--- config.mk ---
export PLATFORM = ihp-sg13g2
export DESIGN_NAME = branch_target_predictor
export DESIGN_NICKNAME = d
export VERILOG_FILES = /design/src/rtl/bpu_pkg.sv /design/src/rtl/bpu_btb_entry.sv /design/src/rtl/branch_target_predictor.sv
export SDC_FILE = /design/constraint.sdc
export NUM_CORES = 1
export LEC_CHECK = 0
export ABC_AREA = 1
export BUFFER_PORTS_ARGS = -buffer_cell sg13g2_buf_2
export CAP_MARGIN = 20
export CELL_PAD_IN_SITES_DETAIL_PLACEMENT = 1
export CELL_PAD_IN_SITES_GLOBAL_PLACEMENT = 2
export CORE_ASPECT_RATIO = 1.25
export CORE_MARGIN = 20
export CORE_UTILIZATION = 40
export CTS_CLUSTER_DIAMETER = 120
export DETAILED_ROUTE_END_ITERATION = 16
export PLACE_DENSITY_LB_ADDON = 0.1
export REMOVE_ABC_BUFFERS = 1
export SETUP_SLACK_MARGIN = 0.1
export SLEW_MARGIN = 20
export SYNTH_ARGS = -nofsm -noshare
export SYNTH_HDL_FRONTEND = slang
export SYNTH_SLANG_ARGS = --single-unit
--- constraint.sdc ---
create_clock -name clk -period 2.1 [get_ports clk]
set_input_delay 0.42 -clock clk [delete_from_list [all_inputs] [get_ports clk]]
set_output_delay 0.42 -clock clk [all_outputs]
set_load 0.005 [all_outputs]
--- src/rtl/bpu_pkg.sv ---
// rtl/bpu_pkg.sv - shared types and helpers for the branch target predictor
//
// Purpose: the BTB entry record, the weak-taken counter init value and
//          width-generic saturating counter helpers.
// Ports:   none (package).
package bpu_pkg;

  // Widest PC and counter the entry record can carry. Modules store their
  // configured widths zero-extended into these fields.
  localparam int BPU_MAX_PC_W  = 32;
  localparam int BPU_MAX_CTR_W = 8;

  typedef struct packed {
    logic                     valid;
    logic [BPU_MAX_PC_W-1:0]  tag;
    logic [BPU_MAX_PC_W-1:0]  target;
    logic [BPU_MAX_CTR_W-1:0] ctr;
  } bpu_entry_t;

  // Weak-taken: MSB of a w-bit counter set, all lower bits clear.
  function automatic logic [31:0] ctr_weak_taken(input int unsigned w);
    return 32'd1 << (w - 1);
  endfunction

  // Increment a w-bit value, holding at all-ones.
  function automatic logic [31:0] sat_inc(input logic [31:0] v, input int unsigned w);
    logic [31:0] top;
    top = 32'hFFFF_FFFF >> (32 - w);
    return (v >= top) ? top : v + 32'd1;
  endfunction

  // Decrement a value, holding at zero.
  function automatic logic [31:0] sat_dec(input logic [31:0] v, input int unsigned w);
    logic [31:0] top;
    top = 32'hFFFF_FFFF >> (32 - w);
    return (v == 32'd0) ? 32'd0 : ((v > top) ? top : v - 32'd1);
  endfunction

endpackage

--- src/rtl/bpu_btb_entry.sv ---
// rtl/bpu_btb_entry.sv - one BTB entry: registers, tag compares, counter update
//
// Purpose: holds valid/tag/target/ctr for a single branch and applies
//          allocation or training on the rising edge.
// Ports:   clk, rst_n            - clock, async active-low reset
//          lkp_pc                - lookup PC; lkp_match/lkp_taken/lkp_target out
//          upd_valid/upd_pc/upd_target/upd_taken - resolved branch
//          alloc                 - overwrite this entry with the resolved branch
//          upd_hit               - entry is valid and tagged with upd_pc
module bpu_btb_entry
  import bpu_pkg::*;
#(
  parameter int PC_W  = 16,
  parameter int CTR_W = 2
) (
  input  logic            clk,
  input  logic            rst_n,
  input  logic [PC_W-1:0] lkp_pc,
  output logic            lkp_match,
  output logic            lkp_taken,
  output logic [PC_W-1:0] lkp_target,
  input  logic            upd_valid,
  input  logic [PC_W-1:0] upd_pc,
  input  logic [PC_W-1:0] upd_target,
  input  logic            upd_taken,
  input  logic            alloc,
  output logic            upd_hit
);

  localparam logic [BPU_MAX_CTR_W-1:0] CTR_INIT = BPU_MAX_CTR_W'(ctr_weak_taken(CTR_W));

  bpu_entry_t ent_q;
  logic [BPU_MAX_CTR_W-1:0] ctr_up;
  logic [BPU_MAX_CTR_W-1:0] ctr_dn;

  assign lkp_match  = ent_q.valid && (ent_q.tag == BPU_MAX_PC_W'(lkp_pc));
  assign lkp_taken  = ent_q.ctr[CTR_W-1];
  assign lkp_target = PC_W'(ent_q.target);
  assign upd_hit    = ent_q.valid && (ent_q.tag == BPU_MAX_PC_W'(upd_pc));

  assign ctr_up = BPU_MAX_CTR_W'(sat_inc(32'(ent_q.ctr), CTR_W));
  assign ctr_dn = BPU_MAX_CTR_W'(sat_dec(32'(ent_q.ctr), CTR_W));

  always_ff @(posedge clk or negedge rst_n) begin
    if (!rst_n) begin
      ent_q <= '0;
    end else if (alloc) begin
      ent_q.valid  <= 1'b1;
      ent_q.tag    <= BPU_MAX_PC_W'(upd_pc);
      ent_q.target <= BPU_MAX_PC_W'(upd_target);
      ent_q.ctr    <= CTR_INIT;
    end else if (upd_valid && upd_hit) begin
      if (upd_taken) begin
        ent_q.ctr    <= ctr_up;
        ent_q.target <= BPU_MAX_PC_W'(upd_target);
      end else begin
        ent_q.ctr    <= ctr_dn;
      end
    end
  end

endmodule

--- src/rtl/branch_target_predictor.sv ---
// rtl/branch_target_predictor.sv - BTB with direction counters and mispredict flush
//
// Purpose: predicts direction/target for the IF/ID branch, trains on EX/MEM
//          resolution, and emits a registered flush/redirect on mispredict.
// Ports:   clk, rst_n                    - clock, async active-low reset
//          lkp_valid, lkp_pc             - lookup request
//          pred_hit/pred_taken/pred_target - combinational prediction
//          upd_*                         - resolved branch and its carried prediction
//          flush, redirect_pc            - one-cycle squash and correct fetch PC
//          mispred_cnt                   - saturating mispredict statistic
module branch_target_predictor
  import bpu_pkg::*;
#(
  parameter int ENTRIES = 8,
  parameter int PC_W    = 16,
  parameter int CTR_W   = 2,
  parameter int STAT_W  = 16
) (
  input  logic              clk,
  input  logic              rst_n,
  input  logic              lkp_valid,
  input  logic [PC_W-1:0]   lkp_pc,
  output logic              pred_hit,
  output logic              pred_taken,
  output logic [PC_W-1:0]   pred_target,
  input  logic              upd_valid,
  input  logic [PC_W-1:0]   upd_pc,
  input  logic [PC_W-1:0]   upd_pc_next,
  input  logic [PC_W-1:0]   upd_target,
  input  logic              upd_taken,
  input  logic              upd_pred_taken,
  input  logic [PC_W-1:0]   upd_pred_target,
  output logic              flush,
  output logic [PC_W-1:0]   redirect_pc,
  output logic [STAT_W-1:0] mispred_cnt
);

  localparam int VP_W = $clog2(ENTRIES);

  logic [ENTRIES-1:0] lkp_match;
  logic [ENTRIES-1:0] lkp_taken;
  logic [PC_W-1:0]    lkp_target [ENTRIES];
  logic [ENTRIES-1:0] upd_hit;
  logic [VP_W-1:0]    vp_q;
  logic               alloc_en;
  logic               mispredict;

  // Allocation only on a taken miss, so a PC never occupies two entries.
  assign alloc_en = upd_valid && upd_taken && (upd_hit == '0);

  for (genvar i = 0; i < ENTRIES; i++) begin : g_entry
    bpu_btb_entry #(
      .PC_W  (PC_W),
      .CTR_W (CTR_W)
    ) u_entry (
      .clk        (clk),
      .rst_n      (rst_n),
      .lkp_pc     (lkp_pc),
      .lkp_match  (lkp_match[i]),
      .lkp_taken  (lkp_taken[i]),
      .lkp_target (lkp_target[i]),
      .upd_valid  (upd_valid),
      .upd_pc     (upd_pc),
      .upd_target (upd_target),
      .upd_taken  (upd_taken),
      .alloc      (alloc_en && (vp_q == VP_W'(i))),
      .upd_hit    (upd_hit[i])
    );
  end

  // Scan from the top down so the lowest matching index is the last writer.
  always_comb begin
    pred_hit    = 1'b0;
    pred_taken  = 1'b0;
    pred_target = '0;
    for (int i = ENTRIES - 1; i >= 0; i--) begin
      if (lkp_valid && lkp_match[i]) begin
        pred_hit    = 1'b1;
        pred_taken  = lkp_taken[i];
        pred_target = lkp_target[i];
      end
    end
  end

  always_ff @(posedge clk or negedge rst_n) begin
    if (!rst_n) begin
      vp_q <= '0;
    end else if (alloc_en) begin
      vp_q <= (vp_q == VP_W'(ENTRIES - 1)) ? '0 : vp_q + 1'b1;
    end
  end

  assign mispredict = upd_valid &&
                      ((upd_taken != upd_pred_taken) ||
                       (upd_taken && (upd_target != upd_pred_target)));

  always_ff @(posedge clk or negedge rst_n) begin
    if (!rst_n) begin
      flush       <= 1'b0;
      redirect_pc <= '0;
      mispred_cnt <= '0;
    end else begin
      flush <= mispredict;
      if (mispredict) begin
        redirect_pc <= upd_taken ? upd_target : upd_pc_next;
        mispred_cnt <= STAT_W'(sat_inc(32'(mispred_cnt), STAT_W));
      end
    end
  end

endmodule

; ---- Word level (Yosys, flattened, before mapping)
; Index checks and enable logic that the tools add are counted.
[op_classes]
muxes = 76
n_addsub = 18
n_eq_ne = 25
n_reduce_logical = 79
n_lt_le_gt_ge = 17
[op_table]
columns = cell, count
row1 = 24-bit two-way mux, 16
row2 = 16-bit == test, 16
row3 = 8-bit two-way mux, 32
row4 = 16-bit two-way mux, 11
row5 = 8-bit zero test, 9
row6 = "8-bit by 1-bit adder with 8-bit output, second input constant", 8
row7 = "8-bit by 2-bit greater-or-equal comparator with 1-bit output, second input constant", 8
row8 = "8-bit by 2-bit > comparator with 1-bit output, second input constant", 8
row9 = "8-bit by 1-bit subtractor with 8-bit output, second input constant", 8
row10 = 1-bit logical AND, 44
row11 = 2-bit nonzero test, 16
row12 = "16-bit by 1-bit adder with 16-bit output, second input constant", 1
row13 = "16-bit greater-or-equal comparator, second input constant", 1
row14 = 1-bit two-way mux, 16
row15 = 16-bit inequality test, 1
row16 = 2-bit AND reduction, 8
row17 = "3-bit == test, second input constant", 4
row18 = "3-bit by 2-bit == test with 1-bit output, second input constant", 2
row19 = "3-bit by 1-bit adder with 3-bit output, second input constant", 1
row20 = "3-bit by 1-bit == test with 1-bit output, second input constant", 1
row21 = 3-bit zero test, 1
row22 = 3-bit two-way mux, 1
row23 = 1-bit logical OR, 1
row24 = 1-bit inequality test, 1
[word_totals]
input_bits = 86
wordCells = 251
out_inout_bits = 51
reg_bits = 364

; ---- Depth between registers and ports, before layout
; Gate-level depths: netlist (run 1).
[logic_depth]
ltp_word = 11
mapped_depth = 21
depth_no_buf = 16

; ---- By module
; A second synthesis (run 1) with hierarchy kept.
[hier_totals]
hier_cells = 2998
area_unflattened_um2 = 38523.8
[modules_own_cells]
columns = mod, area_each_um2, seq_area_each_um2, cells_each, instances
row1 = bpu_btb_entry, 4036.7, 1714.6, 309, 8
row2 = branch_target_predictor, 6230.5, 1763.6, 526, 1

; ---- Worst setup path after synthesis (run 1)
; Ideal clock, no wire load.
[synth_path]
path_type = input to output
start = input lkp_pc[7]
end = output pred_target[10]
path_stages = 16
required_time_ns = 1.680
path_buffers = 4
arrival_time_ns = 1.505
setup_slack_ns = 0.175
path_cell_list = buf_4 -> xor2_1 -> nor3_1 -> nand3_1 -> nor2b_1 -> nor2b_1 -> buf_4 -> nor2_1 -> buf_4 -> buf_8 -> nand3_1 -> nand2_1 -> nand2_1 -> nand2_1 -> nand2b_1 -> nand2_1
[synth_via]
elab_chain_len = 11
elab_cells_between_ends = 32
classes_between = 8 x eq/ne / 8 x mux / 16 x reduce/logical
[synth_rtl]
columns = element, line
row1 = start: declaration, branch_target_predictor.sv:22  ; input logic [PC_W-1:0] lkp_pc,
row2 = 16-bit == test, bpu_btb_entry.sv:36  ; assign lkp_match = ent_q.valid && (ent_q.tag == BPU_MAX_PC_W'(lkp_pc));
row3 = 1-bit logical AND, bpu_btb_entry.sv:36
row4 = 1-bit logical AND, branch_target_predictor.sv:77  ; if (lkp_valid && lkp_match[i]) begin
row5 = 16-bit two-way mux (7 in a row), branch_target_predictor.sv:77
row6 = 16-bit two-way mux (*), branch_target_predictor.sv:77
row7 = end: declaration, branch_target_predictor.sv:25  ; output logic [PC_W-1:0] pred_target,
; Mark *: on every way between the ends. The rest lies on a longest branch, timed or not.

; ---- Worst setup path in the final report (run 1)
[layout_path]
start = input lkp_pc[7]
end = output pred_target[1]
; The elaborated chain is that of the path after synthesis.

==> flow_metrics.tcl, run 1 <==
set metrics [dict create \
    cts_root_buffer "buf_16" \
    initial_core_util_pct 40.7 \
    timing.final.hold_violations 0 \
    cts_sinks 316 \
    grt_pass1_wl_um 165000 \
    ys_ff_latch 316 \
    dieArea_sq_um 117000 \
    synth_warnings 1 \
    fin_crit_ns 2.32 \
    dp_hpwl_um 94800 \
    yosysMostFrequentCell "nand2_1" \
    hold_ws_ns 0.285 \
    avgSynthCellArea_sq_um 14.6 \
    drive_gt1_share_pct 26.5 \
    syn_inst 2501 \
    avgViaCountPerCell 6.42 \
    synth_flop_cell "dfrbpq_1" \
    h-tree-depth 3 \
    drt_pre_antenna_iters 5 \
    violations "setup timing" \
    io_buffers 136 \
    gp_congestion 0.558 \
    crit_chain "buf_8, buf_8, buf_1, a22oi_1, and2_1, nand4_1, nor3_2, buf_8, buf_2, nand3_1, nand2_2, nand2_2, nand2_2, nand2b_1, nand2_2, buf_2" \
    ios 137 \
    num_vias 19985 \
    crit_path_end_kind "output pin" \
    worst_slack_ns -0.221 \
    status "finished, violations left" \
    wl_metal4_um 7220 \
    first_global_vias 19658 \
    ys_types 36 \
    tap_cells 0 \
    drv_fanout 0 \
    fin_setup_tns_ns -3.30 \
    crit_path_start_kind "input port" \
    ant_nets 0 \
    wl_per_cell_um 37.3 \
    multi_input_area_sq_um 16400 \
    drt_iter0_markers 1433 \
    cpMostUsedCell "nand2_2" \
    max_freq_mhz 431 \
    skew_ns 0.0107 \
    synth_largest_area_cell "dfrbpq_1" \
    leakagePower_nw 2860 \
    insertedDiodeCount 0 \
    track_usage_pct 12.7 \
    path_max_fanout 6 \
    yosys.area.top_type_share_pct 42.4 \
    worstHoldPathType "flop to flop" \
    cts.path.max_buffers 3 \
    metal3_length_um 42800 \
    syn2layout_area_growth_pct 22.2 \
    grt_max_degree 9 \
    syn_area_sq_um 36500 \
    peakVddDrop_uv 18900 \
    nets 3202 \
    core_sq_um 89700 \
    setup_violations 17 \
    cp_data_arrival_time_ns 1.90 \
    die_h_um 378 \
    cts-buffers-inserted 49 \
    drt-metal2-wl_um 66100 \
    drv_slew 0 \
    ff_latch_area_sq_um 15600 \
    worst_pin_slew_ns 0.420 \
    max_stage_delay_ns 0.21 \
    grt_setup_unrepaired "yes" \
    critPathKind "input port to output pin" \
    min_period_over_period_pct 111 \
    wl_um 116000 \
    die_w_um 310 \
    cp.required_ns 1.68 \
    clk_latency_ns 0.29 \
    seq_area_frac_synth_pct 42.4 \
    drv_cap 0 \
    antenna_found_initial 0 \
    synth_commonest_cells "548 x nand2_1, 316 x dfrbpq_1, 245 x o21ai_1, 195 x nand3_1, 184 x inv_1" \
    std_cell_rows 88 \
    final.fill_count 6272 \
    yosys-top-cells-area "dfrbpq_1 42%, nand2_1 11%, o21ai_1 6.1%" \
    cts_tree "done" \
    slowest_stage "nor3_2" \
    drc 0 \
    p_total_mw 24.6 \
    grt_remaining_overflow 0 \
    power_density_nw_per_um2 552 \
    path_clk_slew_ns 0.02 \
    slew_headroom_pct 83.3 \
    cts_hold_buf 0 \
]
==> registers in the layout, summed over array words and instances, names as in the netlist <==
register	count
g_entry.u_entry.ent_q	144
g_entry.u_entry.lkp_taken	8
g_entry.u_entry.lkp_target	128
vp_q	3
mispred_cnt	16
redirect_pc	16
flush	1
==> where the power goes <==
group,internal (mW),total [mW],switching [mW]
logic,2.63,5.79,3.17
registers,11.7,13.5,1.79
clock network,3.40,5.34,1.93
total,17.7,24.6,6.88
==> cells in the final DEF, fill, tap and decap left out, types with 7 or more instances in the layout <==
cell type and n:
nand2_1 483, buf_1 392, dfrbpq_1 271, o21ai_1 245, nand2_2 216, buf_2 202, nand3_1 195, inv_1 170
buf_8 119, nor2_1 112, a22oi_1 84, xnor2_1 69, a21oi_1 67, buf_4 62, buf_16 60, xor2_1 49
dfrbpq_2 45, nor2_2 44, nand4_1 41, nand2b_1 34, nor3_1 25, inv_4 18, nor2b_1 18, inv_2 17
inv_8 12, a21oi_2 10, nor3_2 7, a221oi_1 7, nor4_1 7, and2_1 7
==> worst paths after layout <==
path                                                              startpoint                                           end  slack (ns)  depth (start not counted)
worst max-delay path                                               lkp_pc[7]                                pred_target[1]       -0.22                         16
worst min-delay path            g_entry[2].u_entry.lkp_target[7]$_DFFE_PN0P_  g_entry[2].u_entry.lkp_target[7]$_DFFE_PN0P_        0.28                          2
worst max register to register      g_entry[2].u_entry.ent_q[43]$_DFFE_PN0P_  g_entry[0].u_entry.lkp_target[0]$_DFFE_PN0P_        0.20                         15
worst min register to register  g_entry[2].u_entry.lkp_target[7]$_DFFE_PN0P_  g_entry[2].u_entry.lkp_target[7]$_DFFE_PN0P_        0.28                          2
max in group asynchronous                                              rst_n      g_entry[1].u_entry.ent_q[52]$_DFFE_PN0P_        0.97                          4
min in group asynchronous                                              rst_n      g_entry[0].u_entry.ent_q[55]$_DFFE_PN0P_        0.62                          2
==> what timing repair did <==
item | in CTS | in global routing
gates resized for setup | 260 | 98
gates cloned | 0 | 0
setup buffers | 27 | 17
hold endpoints to repair | 0 | 0
pin swaps | 53 | 50
endpoints found under the setup margin | 56 | 244
==> cell type report <==
type / instances / area share (%)
inverters: 216 / 3.26
clock buffers: 49 / 4.99
clock inverters: 1 / 0.0244
flip-flops and latches: 316 / 34.9
multi-input cells: 1747 / 36.9
repair buffers: 786 / 19.9
==> metal layers <==
metal,track usage (%),up-vias,share of wire (%)
Metal3,16.6,696,37
Metal1,-,9599,-
Metal2,35.6,9682,57
Metal4,0.866,8,6.2
Metal5,0,-,0.022
==> worst max-delay path: cells and delay by family <==
| family | cells | cell delay (ns) |
|---|---|---|
| simple gates | 9 | 0.85 |
| compound gates | 1 | 0.10 |
| buf+inv | 6 | 0.53 |
==> metrics by stage <==
| stage | instance area, sq um | util, % | setup WS, ns | instances |
|---|---|---|---|---|
| after detailed placement | 40200 | 44.8 | -0.462 | 3021 |
| after floorplan | 32800 | - | -0.783 | 2279 |
| after global routing | 44600 | 49.7 | -0.303 | 3115 |
| after CTS | 44000 | 49.0 | -0.212 | 3098 |
| final | 44600 | 49.7 | -0.221 | 3115 |
| after global placement | 40200 | 44.7 | -0.429 | 3020 |
==> kinds of logic (layout without fill, tap and decap cells) <==
family	after synthesis	after routing	share of synthesized area [%]
AO/OA/AOI/OAI	414	414	10.8
XOR/XNOR	118	118	4.70
buffers and inverters	438	1052	13.9
flip-flops	316	316	42.4
multiplexers	6	6	0.298
AND/OR/NAND/NOR	1209	1209	27.8
(Power assumes the default switching activity.)
==> run 2: changes to the inputs <==
CORE_ASPECT_RATIO = default   (was 1.25)
==> run 2 against run 1 <==
Effect of this change:
- the flow still finishes with violations (setup timing)
- maximum frequency is 1.8% lower
- first-iteration DRC count is 29% lower
- power is 1.1% lower
- worst setup slack worse by 0.042 ns
- global-route usage is 0.057 points lower
- non-clock buffer count is 41 lower
- highest routed layer unchanged
- critical endpoint is now pred_target[7]
==> flow_metrics.tcl, run 2 (synthesized netlist as in run 1, its figures left out) <==
set metrics [dict create \
    min_period_over_period_pct 113 \
    drv_slew 0 \
    grt_pass1_wl_um 165000 \
    worst_pin_slew_ns 0.478 \
    p_switching_mw 6.77 \
    cts_tree "done" \
    crit_path_end_kind "output pin" \
    timing.final.hold_violations 0 \
    drt_pre_antenna_iters 5 \
    grt_setup_unrepaired "yes" \
    cp-endpoint "pred_target[7]" \
    wl_um 115000 \
    drv_fanout 0 \
    initial_core_util_pct 40.5 \
    ant_nets 0 \
    peakVddDrop_uv 32200 \
    cp.required_ns 1.68 \
    gp_congestion 0.558 \
    critical_path_buf_inv_count 6 \
    rr_worst_depth 16 \
    postLayoutCoreUtil_pct 49.0 \
    final_cell_mix "500 x nand2_1, 365 x buf_1, 294 x dfrbpq_1" \
    fin_area_sq_um 44100 \
    ff_latch_area_sq_um 15500 \
    syn2layout_area_growth_pct 21.0 \
    crit_path_start_kind "input port" \
    fin_setup_tns_ns -4.14 \
    setup_violations 18 \
    slowest_stage "nand4_1" \
    clk_latency_ns 0.28 \
    path_delay_family "simple AND/OR/NAND/NOR gates" \
    worstHoldPathType "flop to flop" \
    metal3_length_um 59900 \
    r2r_end "g_entry[7].u_entry.lkp_target[3]$_DFFE_PN0P_" \
    cts.path.max_buffers 3 \
    reg2reg_from "g_entry[7].u_entry.ent_q[50]$_DFFE_PN0P_" \
    leakagePower_nw 2900 \
    die_w_um 342 \
    dp_hpwl_um 93100 \
    cts_root_buffer "buf_16" \
    p_total_mw 24.3 \
    final_common_cell "nand2_1" \
    path_clk_slew_ns 0.03 \
    worstHoldStart "g_entry[1].u_entry.lkp_target[13]$_DFFE_PN0P_" \
    grt_max_degree 9 \
    insertedDiodeCount 0 \
    first_global_vias 20201 \
    p_comb_share_pct 22.8 \
    crit_start "lkp_pc[0]" \
    grt_remaining_overflow 0 \
    placedInstanceArea_sq_um 40400 \
    fin_crit_ns 2.36 \
    cpMostUsedCell "nand2_2" \
    crit_cells 16 \
    cp_data_arrival_time_ns 1.94 \
    std_cell_rows 79 \
    drt_iter0_markers 1022 \
    power_density_nw_per_um2 551 \
    ios 137 \
    dieArea_sq_um 117000 \
    rrSetupSlack_ns 0.26 \
    wl_metal4_um 3210 \
    multi_input_area_sq_um 16300 \
    path_max_fanout 8 \
    io_buffers 136 \
    track_usage_pct 12.7 \
    antenna_found_initial 0 \
    max_stage_delay_ns 0.27 \
    drive_gt1_share_pct 24.4 \
    num_vias 18927 \
    top_register "g_entry.u_entry.ent_q" \
    die_h_um 342 \
    drc 0 \
    core_sq_um 90000 \
    nets 3161 \
    internal_power_mw 17.5 \
    p_seq_share_pct 55.2 \
    tap_cells 0 \
    worst_slack_ns -0.263 \
    cts-buffers-inserted 49 \
    status "finished, violations left" \
    drt-metal2-wl_um 51400 \
    drv_cap 0 \
    wl_per_cell_um 37.4 \
    violations "setup timing" \
    swShare_pct 27.8 \
    avgViaCountPerCell 6.16 \
    clkPwrFrac_pct 21.9 \
    final.fill_count 6256 \
    crit_chain "buf_2, buf_4, a22oi_1, nand4_1, nor2_1, nand4_1, buf_4, nand2_2, buf_8, buf_16, a21oi_2, nand2_2, nand2_2, nand2b_1, nand2_1, buf_2" \
    max_freq_mhz 423 \
    skew_ns 0.00791 \
    critPathKind "input port to output pin" \
    h-tree-depth 3 \
    slew_headroom_pct 80.9 \
    cts_sinks 316 \
    pre_cts_ws_ns -0.455 \
    largest_reg_flops 144 \
]
==> run 2: per-layer routing <==
layer / up-vias / share of wire (%) / GRT usage (%)
Metal1: 9474 / - / -
Metal2: 8976 / 45 / 26.6
Metal3: 458 / 52 / 24.0
Metal4: 19 / 2.8 / 0.116
Metal5: - / 0.28 / 0.00873
==> run 2: how the worst min path moves through the flow <==
stage | to | slack, ns | depth (start not counted)
global placement | g_entry[0].u_entry.lkp_target[11]$_DFFE_PN0P_ | 0.28 | 2
finish | g_entry[1].u_entry.lkp_target[13]$_DFFE_PN0P_ | 0.28 | 2
CTS | g_entry[1].u_entry.lkp_target[13]$_DFFE_PN0P_ | 0.29 | 2
floorplan | g_entry[2].u_entry.lkp_target[0]$_DFFE_PN0P_ | 0.27 | 2
detailed placement | g_entry[1].u_entry.lkp_target[13]$_DFFE_PN0P_ | 0.28 | 2
global route | g_entry[1].u_entry.lkp_target[8]$_DFFE_PN0P_ | 0.30 | 2
==> run 2: power by group through the flow <==
stage / Combinational, mW / Sequential, mW / Clock, mW
global route: 6.13 / 13.6 / 5.57
detailed placement: 5.28 / 13.4 / 0
global placement: 5.06 / 13.3 / 0
CTS: 5.42 / 13.4 / 5.35
floorplan: 3.18 / 12.6 / 0
finish: 5.55 / 13.4 / 5.33
==> run 2: cell type report <==
type,count,share of cell area [%]
Clock buffer,49,5.04
Clock inverter,1,0.0247
Inverter,216,3.29
Multi-Input combinational cell,1747,37.0
Sequential cell,316,35.2
Timing Repair Buffer,745,19.5
==> run 2: worst reg2reg max path, stage delays in order (launching register included) <==
cell	delay [ns]
dfrbpq_1	0.28
nand2_1	0.09
nand2_1	0.05
nor2_1	0.04
nand2_1	0.04
nor2_1	0.03
nand3_1	0.05
buf_4	0.11
nand3_1	0.11
nor2_2	0.11
buf_2	0.11
nand4_1	0.18
buf_2	0.13
nand2_2	0.08
buf_1	0.13
nand3_1	0.12
nand2_2	0.06
==> run 2: timing repair <==
item                                    CTS  global route
setup buffers                            15             8
hold endpoints to repair                  0             0
pin swaps                                41            25
gates cloned                              0             0
hold buffers                              0             0
endpoints found under the setup margin   90           154
gates resized for setup                 170            77
==> run 2: metrics by stage <==
stage	hold WS (ns)	std cells
6_report	0.284	3074
5_1_grt	0.297	3074
4_1_cts	0.288	3066
3_5_place_dp	0.279	3001
3_3_place_gp	0.276	3000
2_1_floorplan	0.265	2279
==> run 3: changes to the inputs <==
MAX_ROUTING_LAYER = Metal4   (was default)
==> run 3 against run 2 <==
Effect of this change:
- the flow still finishes with violations (setup timing)
- largest cell class unchanged
- clock power about the same
- design area increased by 0.37%
- maximum frequency increased by 0.32%
- sequential power about the same
- critical endpoint is now pred_target[5]
- register-to-register slack got worse by 0.02 ns
- non-clock buffer count increased by 2
- first-iteration DRC count decreased by 9.0%
- sequential cell count unchanged
- combinational power increased by 0.7%
- highest routed layer is now Metal4
- sequential share of layout area decreased by 0.12 points
- final cell count about the same
- via count decreased by 0.26%
==> flow_metrics.tcl, run 3 (synthesized netlist as in run 1, its figures left out) <==
set metrics [dict create \
    status "finished, violations left" \
    violations "setup timing" \
    r2r_end "g_entry[4].u_entry.lkp_target[4]$_DFFE_PN0P_" \
    syn2layout_area_growth_pct 21.4 \
    grt_pass1_wl_um 165000 \
    path_max_fanout 8 \
    nets 3163 \
    drt_iter0_markers 930 \
    fin_crit_ns 2.36 \
    whs_path_depth 2 \
    cts_root_buffer "buf_16" \
    worst_slack_ns -0.256 \
    ios 137 \
    timing.final.hold_violations 0 \
    reg2reg_from "g_entry[4].u_entry.ent_q[40]$_DFFE_PN0P_" \
    worstHoldStart "g_entry[1].u_entry.lkp_target[13]$_DFFE_PN0P_" \
    crit_path_end_kind "output pin" \
    final_cell_mix "499 x nand2_1, 364 x buf_1, 293 x dfrbpq_1" \
    gp_congestion 0.696 \
    final_common_cell "nand2_1" \
    cts_tree "done" \
    path_clk_slew_ns 0.03 \
    slew_headroom_pct 81.6 \
    first_global_vias 20353 \
    setup_violations 18 \
    dieArea_sq_um 117000 \
    clk_latency_ns 0.28 \
    top_register "g_entry.u_entry.ent_q" \
    leakagePower_nw 2900 \
    cts-buffers-inserted 49 \
    drt_pre_antenna_iters 5 \
    fin_area_sq_um 44300 \
    h-tree-depth 3 \
    die_w_um 342 \
    peakVddDrop_uv 31500 \
    grt_max_degree 9 \
    rrSetupSlack_ns 0.24 \
    drv_cap 0 \
    placedInstanceArea_sq_um 40400 \
    min_period_over_period_pct 112 \
    postLayoutCoreUtil_pct 49.2 \
    antenna_found_initial 0 \
    rr_worst_depth 17 \
    cp_data_arrival_time_ns 1.94 \
    core_sq_um 90000 \
    io_buffers 136 \
    critPathKind "input port to output pin" \
    track_usage_pct 17.5 \
    wl_um 115000 \
    worstHoldPathType "flop to flop" \
    skew_ns 0.00922 \
    drv_slew 0 \
    wl_per_cell_um 37.3 \
    drv_fanout 0 \
    max_freq_mhz 425 \
    num_vias 18877 \
    avgViaCountPerCell 6.14 \
    drive_gt1_share_pct 24.7 \
    insertedDiodeCount 0 \
    std_cell_rows 79 \
    crit_path_start_kind "input port" \
    cp.required_ns 1.68 \
    cts.path.max_buffers 3 \
    largest_reg_flops 144 \
    cts_sinks 316 \
    ant_nets 0 \
    die_h_um 342 \
    dp_hpwl_um 93100 \
    drc 0 \
    hold_end "g_entry[1].u_entry.lkp_target[13]$_DFFE_PN0P_" \
    tap_cells 0 \
    initial_core_util_pct 40.5 \
    grt_remaining_overflow 0 \
    worst_pin_slew_ns 0.460 \
    power_density_nw_per_um2 550 \
    cts_hold_buf 0 \
    grt_setup_unrepaired "yes" \
]
## run 3: cell count changes in the layout (fill, tap and decap cells not counted), moves of 2 or more
cell	before	now
buf_4	65	62
nor2_2	21	23
nor2_1	135	133
buf_8	111	116
a21oi_2	24	26
a21oi_1	53	51
## run 3: area by class of cell
type                       instances  area, sq um
fill                            6251        45700
multi-input combinational       1747        16400
sequential                       316        15500
timing repair buffer             747         8720
clock buffer                      49         2220
inverter                         216         1460
clock inverter                     1         10.9
## run 3: report_power, final
| part | internal (mW) | total, mW | switching, mW |
|---|---|---|---|
| clock network | 3.40 | 5.33 | 1.93 |
| logic | 2.52 | 5.59 | 3.07 |
| registers | 11.6 | 13.4 | 1.79 |
## run 3: worst max-delay path by stage
stage | start | to | slack, ns | cells after the start
6_report | lkp_pc[8] | pred_target[5] | -0.26 | 19
5_1_grt | g_entry[5].u_entry.ent_q[48]$_DFFE_PN0P_ | pred_target[2] | -0.39 | 18
4_1_cts | g_entry[3].u_entry.ent_q[46]$_DFFE_PN0P_ | pred_target[0] | -0.24 | 14
3_5_place_dp | lkp_pc[13] | pred_target[7] | -0.45 | 16
3_3_place_gp | lkp_pc[13] | pred_target[6] | -0.44 | 15
2_1_floorplan | upd_pc[15] | g_entry[1].u_entry.lkp_target[0]$_DFFE_PN0P_ | -0.78 | 12
## run 3: critical path, cell delays in order
cell and delay, ns:
buf_4 0.09, buf_8 0.09, buf_1 0.11, a22oi_1 0.10, and2_1 0.10, nand4_1 0.11
nor2_2 0.11, buf_8 0.11, nand2_2 0.07, buf_8 0.10, buf_8 0.08, nor2_1 0.06
nor2_1 0.04, nand2_1 0.05, nand2_2 0.06, nand2_2 0.04, nand2b_1 0.09, nand2_1 0.05
buf_2 0.08
## run 3: routing by layer
layer   up-vias  GRT usage [%]  wire, um
Metal1     9476              -         -
Metal2     8983           26.5     51400
Metal3      418           24.0     60400
Metal4        0          0.195      3060
Metal5        -              -         0
## run 3: timing repair
action,CTS,global route
pin swaps,41,31
resized for setup,170,100
endpoints found under the setup margin,90,154
setup buffers,15,10
## run 3: metrics by stage
stage,worst slack [ns],cells,power (mW),hold WS (ns),setup TNS [ns]
6_report,-0.256,3076,24.4,0.284,-3.67
5_1_grt,-0.395,3076,25.4,0.297,-6.41
4_1_cts,-0.244,3066,24.1,0.288,-3.91
3_5_place_dp,-0.455,3001,18.6,0.279,-58.98
3_3_place_gp,-0.437,3000,18.4,0.276,-38.31
2_1_floorplan,-0.783,2279,15.8,0.265,-97.50
